**src/rtl/au_gray_cnt_if.sv**
```systemverilog
// Control and result bundle for au_gray_cnt: count/load controls in, binary/Gray count and terminal count out.
interface au_gray_cnt_if #(
   parameter int WIDTH = 8
);
   logic             en;
   logic             up;
   logic             ld;
   logic [WIDTH-1:0] ld_val;
   logic [WIDTH-1:0] b;
   logic [WIDTH-1:0] g;
   logic             tc;

   modport master (
      output en, up, ld, ld_val,
      input  b, g, tc
   );

   modport slave (
      input  en, up, ld, ld_val,
      output b, g, tc
   );
endinterface

```
**src/rtl/au_gray_cnt.sv**
```systemverilog
// Up/down binary counter with registered binary and Gray outputs, load, wrap/saturate and terminal count.
// Optional macro AU_GRAY_CNT_LDG_EN: ld_val is Gray-coded and decoded to binary before loading.
module au_gray_cnt #(
   parameter int WIDTH    = 8,
   parameter int INIT     = 0,
   parameter int SATURATE = 0
) (
   input  logic          clk,
   input  logic          rst,
   au_gray_cnt_if.slave  bus
);

   localparam logic [WIDTH-1:0] INIT_B = WIDTH'(INIT);
   localparam logic [WIDTH-1:0] MAX_B  = {WIDTH{1'b1}};
   localparam logic [WIDTH-1:0] ZERO_B = {WIDTH{1'b0}};
   localparam logic [WIDTH-1:0] ONE_B  = WIDTH'(1);

   if (WIDTH < 1) begin : g_bad_width
      $fatal(1, "au_gray_cnt: WIDTH must be >= 1");
   end
   if ((INIT < 0) || ((WIDTH < 31) && (INIT >= (1 << WIDTH)))) begin : g_bad_init
      $fatal(1, "au_gray_cnt: INIT out of range for WIDTH");
   end
   if ((SATURATE != 0) && (SATURATE != 1)) begin : g_bad_sat
      $fatal(1, "au_gray_cnt: SATURATE must be 0 or 1");
   end

   function automatic logic [WIDTH-1:0] gray_f(input logic [WIDTH-1:0] x);
      return x ^ (x >> 1);
   endfunction

   logic [WIDTH-1:0] b_q, b_d;
   logic [WIDTH-1:0] g_q, g_d;
   logic [WIDTH-1:0] ld_bin_s;

`ifdef AU_GRAY_CNT_LDG_EN
   // Prefix XOR from the MSB down turns a Gray word back into binary.
   function automatic logic [WIDTH-1:0] gray2bin_f(input logic [WIDTH-1:0] x);
      logic [WIDTH-1:0] r;
      r = x;
      for (int i = WIDTH - 2; i >= 0; i--) begin
         r[i] = r[i+1] ^ x[i];
      end
      return r;
   endfunction

   assign ld_bin_s = gray2bin_f(bus.ld_val);
`else
   assign ld_bin_s = bus.ld_val;
`endif

   // Next-state selection: load beats count; saturate mode pins the count at either end.
   always_comb begin
      b_d = b_q;
      g_d = g_q;
      if (bus.ld) begin
         b_d = ld_bin_s;
         g_d = gray_f(ld_bin_s);
      end else if (bus.en) begin
         if (bus.up) begin
            if ((SATURATE == 1) && (b_q == MAX_B)) begin
               b_d = b_q;
            end else begin
               b_d = b_q + ONE_B;
            end
         end else begin
            if ((SATURATE == 1) && (b_q == ZERO_B)) begin
               b_d = b_q;
            end else begin
               b_d = b_q - ONE_B;
            end
         end
         g_d = gray_f(b_d);
      end else begin
         b_d = b_q;
         g_d = g_q;
      end
   end

   // State registers; g is registered alongside b so both are clean flop outputs.
   always_ff @(posedge clk) begin
      if (rst) begin
         b_q <= INIT_B;
         g_q <= gray_f(INIT_B);
      end else begin
         b_q <= b_d;
         g_q <= g_d;
      end
   end

   assign bus.b  = b_q;
   assign bus.g  = g_q;
   assign bus.tc = (bus.up & (b_q == MAX_B)) | (~bus.up & (b_q == ZERO_B));

endmodule
```
**src/flat_wrapper.sv**
```systemverilog
// flat-port wrapper written by rule: the top's interface ports become plain ports
module au_gray_cnt_flat 
#(
   parameter int WIDTH    = 8,
   parameter int INIT     = 0,
   parameter int SATURATE = 0
)
  (clk, rst, bus_en, bus_up, bus_ld, bus_ld_val, bus_b, bus_g, bus_tc);
  au_gray_cnt_if #(.WIDTH(WIDTH)) bus_i ();
  input  logic clk;
  input  logic rst;
  input wire logic [$bits(bus_i.en)-1:0] bus_en;
  input wire logic [$bits(bus_i.up)-1:0] bus_up;
  input wire logic [$bits(bus_i.ld)-1:0] bus_ld;
  input wire logic [$bits(bus_i.ld_val)-1:0] bus_ld_val;
  output wire logic [$bits(bus_i.b)-1:0] bus_b;
  output wire logic [$bits(bus_i.g)-1:0] bus_g;
  output wire logic [$bits(bus_i.tc)-1:0] bus_tc;
  assign bus_i.en = bus_en;
  assign bus_i.up = bus_up;
  assign bus_i.ld = bus_ld;
  assign bus_i.ld_val = bus_ld_val;
  assign bus_b = bus_i.b;
  assign bus_g = bus_i.g;
  assign bus_tc = bus_i.tc;
  au_gray_cnt #(.WIDTH(WIDTH), .INIT(INIT), .SATURATE(SATURATE)) u_core (.clk(clk), .rst(rst), .bus(bus_i));
endmodule
```
**config.mk**
```make
export PLATFORM = ihp-sg13g2
export DESIGN_NAME = au_gray_cnt_flat
export DESIGN_NICKNAME = d
export VERILOG_FILES = /design/src/rtl/au_gray_cnt_if.sv /design/src/rtl/au_gray_cnt.sv /design/src/flat_wrapper.sv
export SDC_FILE = /design/constraint.sdc
export NUM_CORES = 1
export LEC_CHECK = 0
export BUFFER_PORTS_ARGS = -buffer_cell sg13g2_buf_2
export CORE_ASPECT_RATIO = 1.1
export CORE_MARGIN = 20
export CORE_UTILIZATION = 40
export DETAILED_ROUTE_END_ITERATION = 8
export REMOVE_ABC_BUFFERS = 1
export SLEW_MARGIN = 10
export SYNTH_ARGS = -nofsm -noshare
export SYNTH_HDL_FRONTEND = slang
export SYNTH_SLANG_ARGS = --single-unit
```
**constraint.sdc**
```tcl
create_clock -name clk -period 1.9 [get_ports clk]
set_clock_uncertainty 0.15 [all_clocks]
set_input_delay 0.095 -clock clk [delete_from_list [all_inputs] [get_ports clk]]
set_output_delay 0.095 -clock clk [all_outputs]
set_load 0.1 [all_outputs]
```
==> flow_summary.ini, run 1 <==
[run_status]
status = completed

[worst_setup_path]
path_max_fanout = 8
cp.arrival_ns = 1.65
timing.rr.end = u_core.bus.g[4]$_SDFFE_PP0P_
crit_type = register to register
r2r_start = u_core.bus.b[3]$_SDFFE_PP0P_
end_kind = register
critPathCapture = u_core.bus.g[4]$_SDFFE_PP0P_
ff2ff_setup_slack_ns = 0.17
startpoint = u_core.bus.b[3]$_SDFFE_PP0P_
reg2reg_depth = 7
start_kind = register
required_ns = 1.81

[place]
dp_slack_ns = 0.590
dpl.cell_count = 199
io_buffers = 29
place_area_mm2 = 0.00251
hpwl_mm = 3.73
gp_congestion = 0.517

[clock_network]
clock_latency_ns = 0.18
postCtsHoldBufs = 8
cts.sinks = 15
h-tree-depth = 2
cts_setup_buffers = 0
path_clk_slew_ns = 0.04
cts_root_buf = buf_4
cts_buffer_depth = 2
cts_tree = built
cts_made_buffers = 5
ctsResizeCount = 0

[timing]
fin_setup_tns_ns = 0
tightest_slew_ns = 0.223
slew_violations = 0
slew_headroom_pct = 91.1
setup_viol = 0
drv_fanout = 0
fmax_mhz = 576
post-route-period-util_pct = 91.3
worst_slack_ns = 0.165
fin_crit_ns = 1.73
rsz0062_at_grt = false
whs_ns = 0.0135
hold_viol = 0

[cells_and_area]
mostFrequentLayoutCells = buf_2, nand2_1, o21ai_1
diodes = 0
syn_to_final_growth_pct = 21.0
layout-drive-gt1-share_pct = 17.8
finalNetCount = 227
layout.cells.non_filler = 213
final_common_cell = buf_2
final_area_mm2 = 0.00272
fin_util_pct = 50.7

[die]
rows = 20
pin_count = 30
die_h_um = 119
initial_core_util_pct = 41.9
fp.dieW_um = 112
taps = 0
dieArea_mm2 = 0.0132
core-area_mm2 = 0.00537

[routing]
avgRoutedWirePerCell_um = 22.2
routed_wl_mm = 4.72
drtPass1Iterations = 4
drt_iter0_markers = 75
drc = 0
num_vias = 1183
viasPerCell = 5.55
final_antenna_net_count = 0

[global_route]
grt_antenna_before_repair = 0
gr-usage-all-layers_pct = 5.02
grt_pass1_wl_mm = 7.41
grt_pass1_vias = 1188
grt_max_degree = 9
overflow = 0

[pwr]
power_mw = 0.917
cellPowerDensity_mw_per_mm2 = 337
power_leakage_nw = 177
ir_drop_uv = 2450

[synth]
synth_area_per_cell_um2 = 14.4
postSynthCellCount = 156
ys_ff_latch = 15
yosysUniqueCellTypes = 31
ys_seq_area_share_pct = 32.7
syn_area_mm2 = 0.00225
ys.warnings.count = 1
ys.flop_type = dfrbpq_1

[min_path]
hold_class = input port to register

[flow_run]
max-cap-violations = 0
-- Yosys cell counts, types with 3 or more instances --
cell type / n / area, um2
nand2_1: 16 / 116
o21ai_1: 16 / 145
dfrbpq_1: 15 / 735
xnor2_1: 11 / 160
a21oi_1: 10 / 90.7
xor2_1: 10 / 145
a22oi_1: 8 / 86.8
inv_1: 8 / 43.5
nor2_1: 8 / 58.1
nor3_1: 7 / 63.5
buf_1: 6 / 43.5
buf_4: 4 / 58.1
nand3_1: 4 / 36.3
and3_1: 3 / 38.1
nor2b_1: 3 / 27.2
or2_1: 3 / 27.2
-- final cells by class --
class,instances,area (um2)
timing repair buffer,52,504
fill,330,2650
inverter,8,43.5
multi-input combinational,117,1250
clock inverter,1,5.44
sequential,15,735
tie,15,109
clock buffer,5,72.6
-- worst min-delay path by stage --
stage                        from                            to  slack, ns  depth (start not counted)
finish              bus_ld_val[5]  u_core.bus.b[5]$_SDFFE_PP0P_       0.01                          3
detailed placement         bus_ld  u_core.bus.g[4]$_SDFFE_PP0P_       0.15                          2
global route        bus_ld_val[5]  u_core.bus.b[5]$_SDFFE_PP0P_       0.02                          3
floorplan                     rst  u_core.bus.b[0]$_SDFFE_PP0P_     -0.002                          1
global placement           bus_ld  u_core.bus.g[4]$_SDFFE_PP0P_       0.14                          2
CTS                 bus_ld_val[5]  u_core.bus.b[5]$_SDFFE_PP0P_      0.008                          3
-- critical path, stage by stage (launching register included) --
cell	delay, ns
dfrbpq_1	0.18
buf_1	0.14
buf_1	0.21
nand4_1	0.15
a22oi_1	0.13
xnor2_1	0.09
a221oi_1	0.16
dlygate4sd3_1	0.40
-- layer usage --
layer   routed length [um]  global-route usage [%]  up-vias
Metal1                   -                       -      647
Metal2                2530                    13.1      516
Metal3                2130                    7.66       20
Metal4                  59                       0        0
Metal5                   0                       0        -
-- flip-flops by register name (all words and copies together) (netlist names) --
signal	count
u_core.bus.b	7
u_core.bus.g	8
-- power by group --
group          total (mW)  internal [mW]  switching, mW
clock               0.177         0.0979         0.0788
sequential          0.471          0.457         0.0147
combinational       0.269         0.0854          0.183
-- cell families (layout without fill, tap and decap cells) --
logic type	Yosys count	after routing	share of synthesized area, %
and+or+nand+nor	55	55	22.8
AOI/OAI and AO/OA	38	38	16.8
buffers and inverters	23	66	11.4
xor gates and xnor gates	21	21	13.6
DFF	15	15	32.7
muxes	3	3	2.50
other	1	15	0.323
Power figures use the tool's default switching activity.
==> inputs of run 2 (changes only) <==
MAX_ROUTING_LAYER = Metal4   (was not set)
==> flow_summary.ini, run 2 (synthesized netlist as in run 1, its figures left out) <==
[run_status]
status = completed

[clock_network]
path_clk_slew_ns = 0.04
cts_root_buf = buf_4
cts_buffer_depth = 2
h-tree-depth = 2
cts_tree = built
clock_latency_ns = 0.18
ctsResizeCount = 0
cts.sinks = 15
cts_made_buffers = 5

[routing]
route.metal4.wl_um = 39
wirelength_metal2_mm = 2.57
viasPerCell = 5.53
avgRoutedWirePerCell_um = 22.2
final_antenna_net_count = 0
drtPass1Iterations = 4
routed_wl_mm = 4.72
num_vias = 1178
wl_metal3_mm = 2.11
drt_iter0_markers = 64
drc = 0

[worst_setup_path]
slowest_delay_ns = 0.41
critPathMostFrequentCell = buf_1
end_kind = register
cp_top_family = buffers and inverters
start_kind = register
cp_slowest_cell = dlygate4sd3_1
crit_type = register to register
reg2reg_depth = 7
cp.arrival_ns = 1.66
path_max_fanout = 8
required_ns = 1.81
worstPathCellList = buf_1 -> buf_1 -> nand4_1 -> a22oi_1 -> xnor2_1 -> a221oi_1 -> dlygate4sd3_1
crit_buf_inv = 3
path_depth = 7

[global_route]
grt_use_metal3_pct = 7.41
grt_antenna_before_repair = 0
use_metal2_pct = 13.5
metal4_usage_pct = 0
grt_pass1_vias = 1192
overflow = 0
gr-usage-all-layers_pct = 7.02
top_usage_layer = Metal2
grt_max_degree = 9
grt_pass1_wl_mm = 7.39

[timing]
drv_fanout = 0
slew_headroom_pct = 91.0
fin_setup_tns_ns = 0
hold_viol = 0
whs_ns = 0.0137
slew_violations = 0
tightest_slew_ns = 0.225
post-route-period-util_pct = 91.7
fin_crit_ns = 1.74
fmax_mhz = 574
rsz0062_at_grt = false
setup_viol = 0

[cells_and_area]
layout.cells.non_filler = 213
fillers = 330
layout-drive-gt1-share_pct = 17.8
largest_reg_flops = 8
final_common_cell = buf_2
mostFrequentLayoutCells = buf_2, nand2_1, o21ai_1
syn_to_final_growth_pct = 21.0
diodes = 0
finalNetCount = 227

[die]
initial_core_util_pct = 41.9
die_h_um = 119
pin_count = 30
core-area_mm2 = 0.00537
rows = 20
fp.dieW_um = 112
taps = 0
dieArea_mm2 = 0.0132

[flow_run]
max-cap-violations = 0

[pwr]
switchingPower_mw = 0.276
p_int_mw = 0.640
cellPowerDensity_mw_per_mm2 = 337
switching_share_pct = 30.2
seqPwrFrac_pct = 51.4
comb_power_share_pct = 29.3
ir_drop_uv = 2450
power_leakage_nw = 177
clock_power_share_pct = 19.2

[place]
gp_congestion = 0.640
io_buffers = 29
dpl.cell_count = 199
hpwl_mm = 3.73

[min_path]
hold_class = input port to register
hold_depth = 3
[run 2: path summary, 6_finish.rpt]
path | from | slack (ns) | endpoint
max | u_core.bus.b[3]$_SDFFE_PP0P_ | 0.16 | u_core.bus.g[4]$_SDFFE_PP0P_
min | bus_ld_val[5] | 0.01 | u_core.bus.b[5]$_SDFFE_PP0P_
max reg2reg | u_core.bus.b[3]$_SDFFE_PP0P_ | 0.16 | u_core.bus.g[4]$_SDFFE_PP0P_
min reg2reg | u_core.bus.g[2]$_SDFFE_PP0P_ | 0.24 | u_core.bus.g[2]$_SDFFE_PP0P_
[run 2: worst min-delay path, cell delays in order]
cell	delay [ns]
buf_2	0.08
o21ai_1	0.09
a21oi_1	0.04
[run 2: power by group through the flow]
stage | Combinational (mW) | Sequential, mW | Clock (mW)
floorplan | 0.0885 | 0.573 | 0
global placement | 0.254 | 0.474 | 0
detailed placement | 0.258 | 0.476 | 0
CTS | 0.269 | 0.471 | 0.183
global route | 0.287 | 0.474 | 0.196
finish | 0.269 | 0.471 | 0.176
[run 2: cell type report]
class | count | area (um2) | area share (%)
clock inverter | 1 | 5.44 | 0.200
timing repair buffer | 52 | 504 | 18.5
clock buffer | 5 | 72.6 | 2.67
tie | 15 | 109 | 4.00
sequential | 15 | 735 | 27.0
multi-input combinational | 117 | 1250 | 46.0
inverter | 8 | 43.5 | 1.60
[run 2: repair_timing]
action,CTS,global route
hold buffers,8,0
setup endpoints to repair,0,0
hold endpoints to repair,7,0
setup buffers,0,0
[run 2: metrics by stage]
| stage | util (%) | power [mW] | setup WS, ns | area [um2] |
|---|---|---|---|---|
| after floorplan | - | 0.661 | 0.295 | 2140 |
| after global placement | 46.8 | 0.729 | 0.637 | 2510 |
| after detailed placement | 46.8 | 0.734 | 0.590 | 2510 |
| after CTS | 50.7 | 0.924 | 0.200 | 2720 |
| after global routing | 50.7 | 0.956 | 0.0635 | 2720 |
| final | 50.7 | 0.917 | 0.158 | 2720 |
[run 2: layer usage]
layer	vias up	share of wire, %
Metal1	644	-
Metal2	525	54
Metal3	9	45
Metal4	0	0.83
Metal5	-	0
==> inputs of run 3 (changes only) <==
clock period = 1.8 ns   (was 1.9 ns; I/O delays follow)
==> flow_summary.ini, run 3 (synthesized netlist as in run 1, its figures left out) <==
[routing]
num_vias = 1203
route.metal4.wl_um = 59
avgRoutedWirePerCell_um = 21.0
final_antenna_net_count = 0
routed_wl_mm = 4.50
wirelength_metal2_mm = 2.35
drt_iter0_markers = 79
drc = 0
viasPerCell = 5.62
wl_metal3_mm = 2.09
drtPass1Iterations = 4

[global_route]
grt_pass1_wl_mm = 7.29
grt_antenna_before_repair = 0
grt_pass1_vias = 1230
grt_max_degree = 9
gr-usage-all-layers_pct = 6.84
overflow = 0

[pwr]
cellPowerDensity_mw_per_mm2 = 355
clock_power_share_pct = 19.5
switching_share_pct = 30.2
seqPwrFrac_pct = 51.5
power_leakage_nw = 178
ir_drop_uv = 3250
comb_power_share_pct = 29.0
p_int_mw = 0.675
switchingPower_mw = 0.293

[die]
core-area_mm2 = 0.00537
pin_count = 30
initial_core_util_pct = 41.9
die_h_um = 119
rows = 20
taps = 0
dieArea_mm2 = 0.0132
fp.dieW_um = 112

[cells_and_area]
final_area_mm2 = 0.00273
layout-drive-gt1-share_pct = 17.3
final_common_cell = buf_2
diodes = 0
finalNetCount = 228
fillers = 327
syn_to_final_growth_pct = 21.2
largest_reg_flops = 8
mostFrequentLayoutCells = buf_2, nand2_1, o21ai_1, buf_1

[worst_setup_path]
required_ns = 1.72
r2r_start = u_core.bus.b[1]$_SDFFE_PP0P_
end_kind = register
startpoint = u_core.bus.b[1]$_SDFFE_PP0P_
timing.rr.end = u_core.bus.b[4]$_SDFFE_PP0P_
crit_type = register to register
start_kind = register
path_max_fanout = 7
reg2reg_depth = 6
ff2ff_setup_slack_ns = 0.24
cp.arrival_ns = 1.48

[clock_network]
clock_latency_ns = 0.19
cts_made_buffers = 5
cts_tree = built
cts.sinks = 15
h-tree-depth = 2
cts_buffer_depth = 2
cts_root_buf = buf_4
ctsResizeCount = 0
path_clk_slew_ns = 0.04

[timing]
setup_viol = 0
fin_setup_tns_ns = 0
tightest_slew_ns = 0.220
slew_headroom_pct = 91.2
fin_crit_ns = 1.56
rsz0062_at_grt = false
post-route-period-util_pct = 86.8
slew_violations = 0
fmax_mhz = 640
drv_fanout = 0
hold_viol = 0

[min_path]
hold_depth = 4
hold_path.startpoint = bus_ld_val[1]
hold_class = input port to register
min_to = u_core.bus.g[1]$_SDFFE_PP0P_

[place]
io_buffers = 29
place_area_mm2 = 0.00252
gp_congestion = 0.661
hpwl_mm = 3.59

[flow_run]
max-cap-violations = 0

[run_status]
status = completed
-- run 3: changes by cell type in the layout (fill, tap and decap cells not counted) --
| cell | delta |
|---|---|
| buf_2 | -1 |
| buf_1 | +2 |
-- run 3: power groups by stage --
stage	Combinational [mW]	Sequential, mW	Clock (mW)
2_1_floorplan	0.0934	0.604	0
3_3_place_gp	0.267	0.502	0
3_5_place_dp	0.269	0.503	0
4_1_cts	0.281	0.498	0.196
5_1_grt	0.301	0.501	0.209
6_report	0.281	0.498	0.189
-- run 3: how the worst max path moves through the flow --
stage                                   endpoint  slack, ns  depth (start not counted)
floorplan           u_core.bus.g[7]$_SDFFE_PP0P_       0.20                          5
global placement    u_core.bus.g[4]$_SDFFE_PP0P_       0.58                          5
detailed placement                        bus_tc       0.56                          4
CTS                 u_core.bus.b[4]$_SDFFE_PP0P_       0.28                          6
global route        u_core.bus.b[4]$_SDFFE_PP0P_       0.17                          6
finish              u_core.bus.b[4]$_SDFFE_PP0P_       0.24                          6
-- run 3: routing by layer --
metal	part of all wire, %	GRT usage, %
Metal5	0	-
Metal3	46	7.79
Metal2	52	12.4
Metal4	1.3	0
-- run 3: area by class of cell --
class	instances	area, um2	share of cell area (%)
flip-flops and latches	15	735	26.9
clock inverters	1	5.44	0.200
tie cells	15	109	3.99
multi-input cells	117	1250	45.9
inverters	8	43.5	1.60
repair buffers	53	510	18.7
clock buffers	5	72.6	2.66
-- run 3: metrics by stage --
| step | power [mW] | cells | hold slack [ns] | worst slack [ns] | util, % |
|---|---|---|---|---|---|
| after floorplan | 0.698 | 155 | -0.00728 | 0.195 | - |
| after global placement | 0.769 | 200 | 0.111 | 0.575 | 46.9 |
| after detailed placement | 0.772 | 200 | 0.114 | 0.556 | 46.9 |
| after CTS | 0.975 | 214 | 0.00894 | 0.281 | 50.8 |
| after global routing | 1.01 | 214 | 0.0225 | 0.170 | 50.8 |
| final | 0.968 | 214 | 0.0191 | 0.237 | 50.8 |
-- run 3: worst max-delay path, stage by stage (launching register included) --
cell	delay (ns)
dfrbpq_1	0.25
and4_1	0.26
mux2_1	0.13
nand2_1	0.06
mux2_1	0.13
a21oi_1	0.08
dlygate4sd3_1	0.39
-- run 3: timing repair --
item                      CTS  global route
setup buffers               0             0
hold endpoints to repair    7             0
hold buffers                8             0
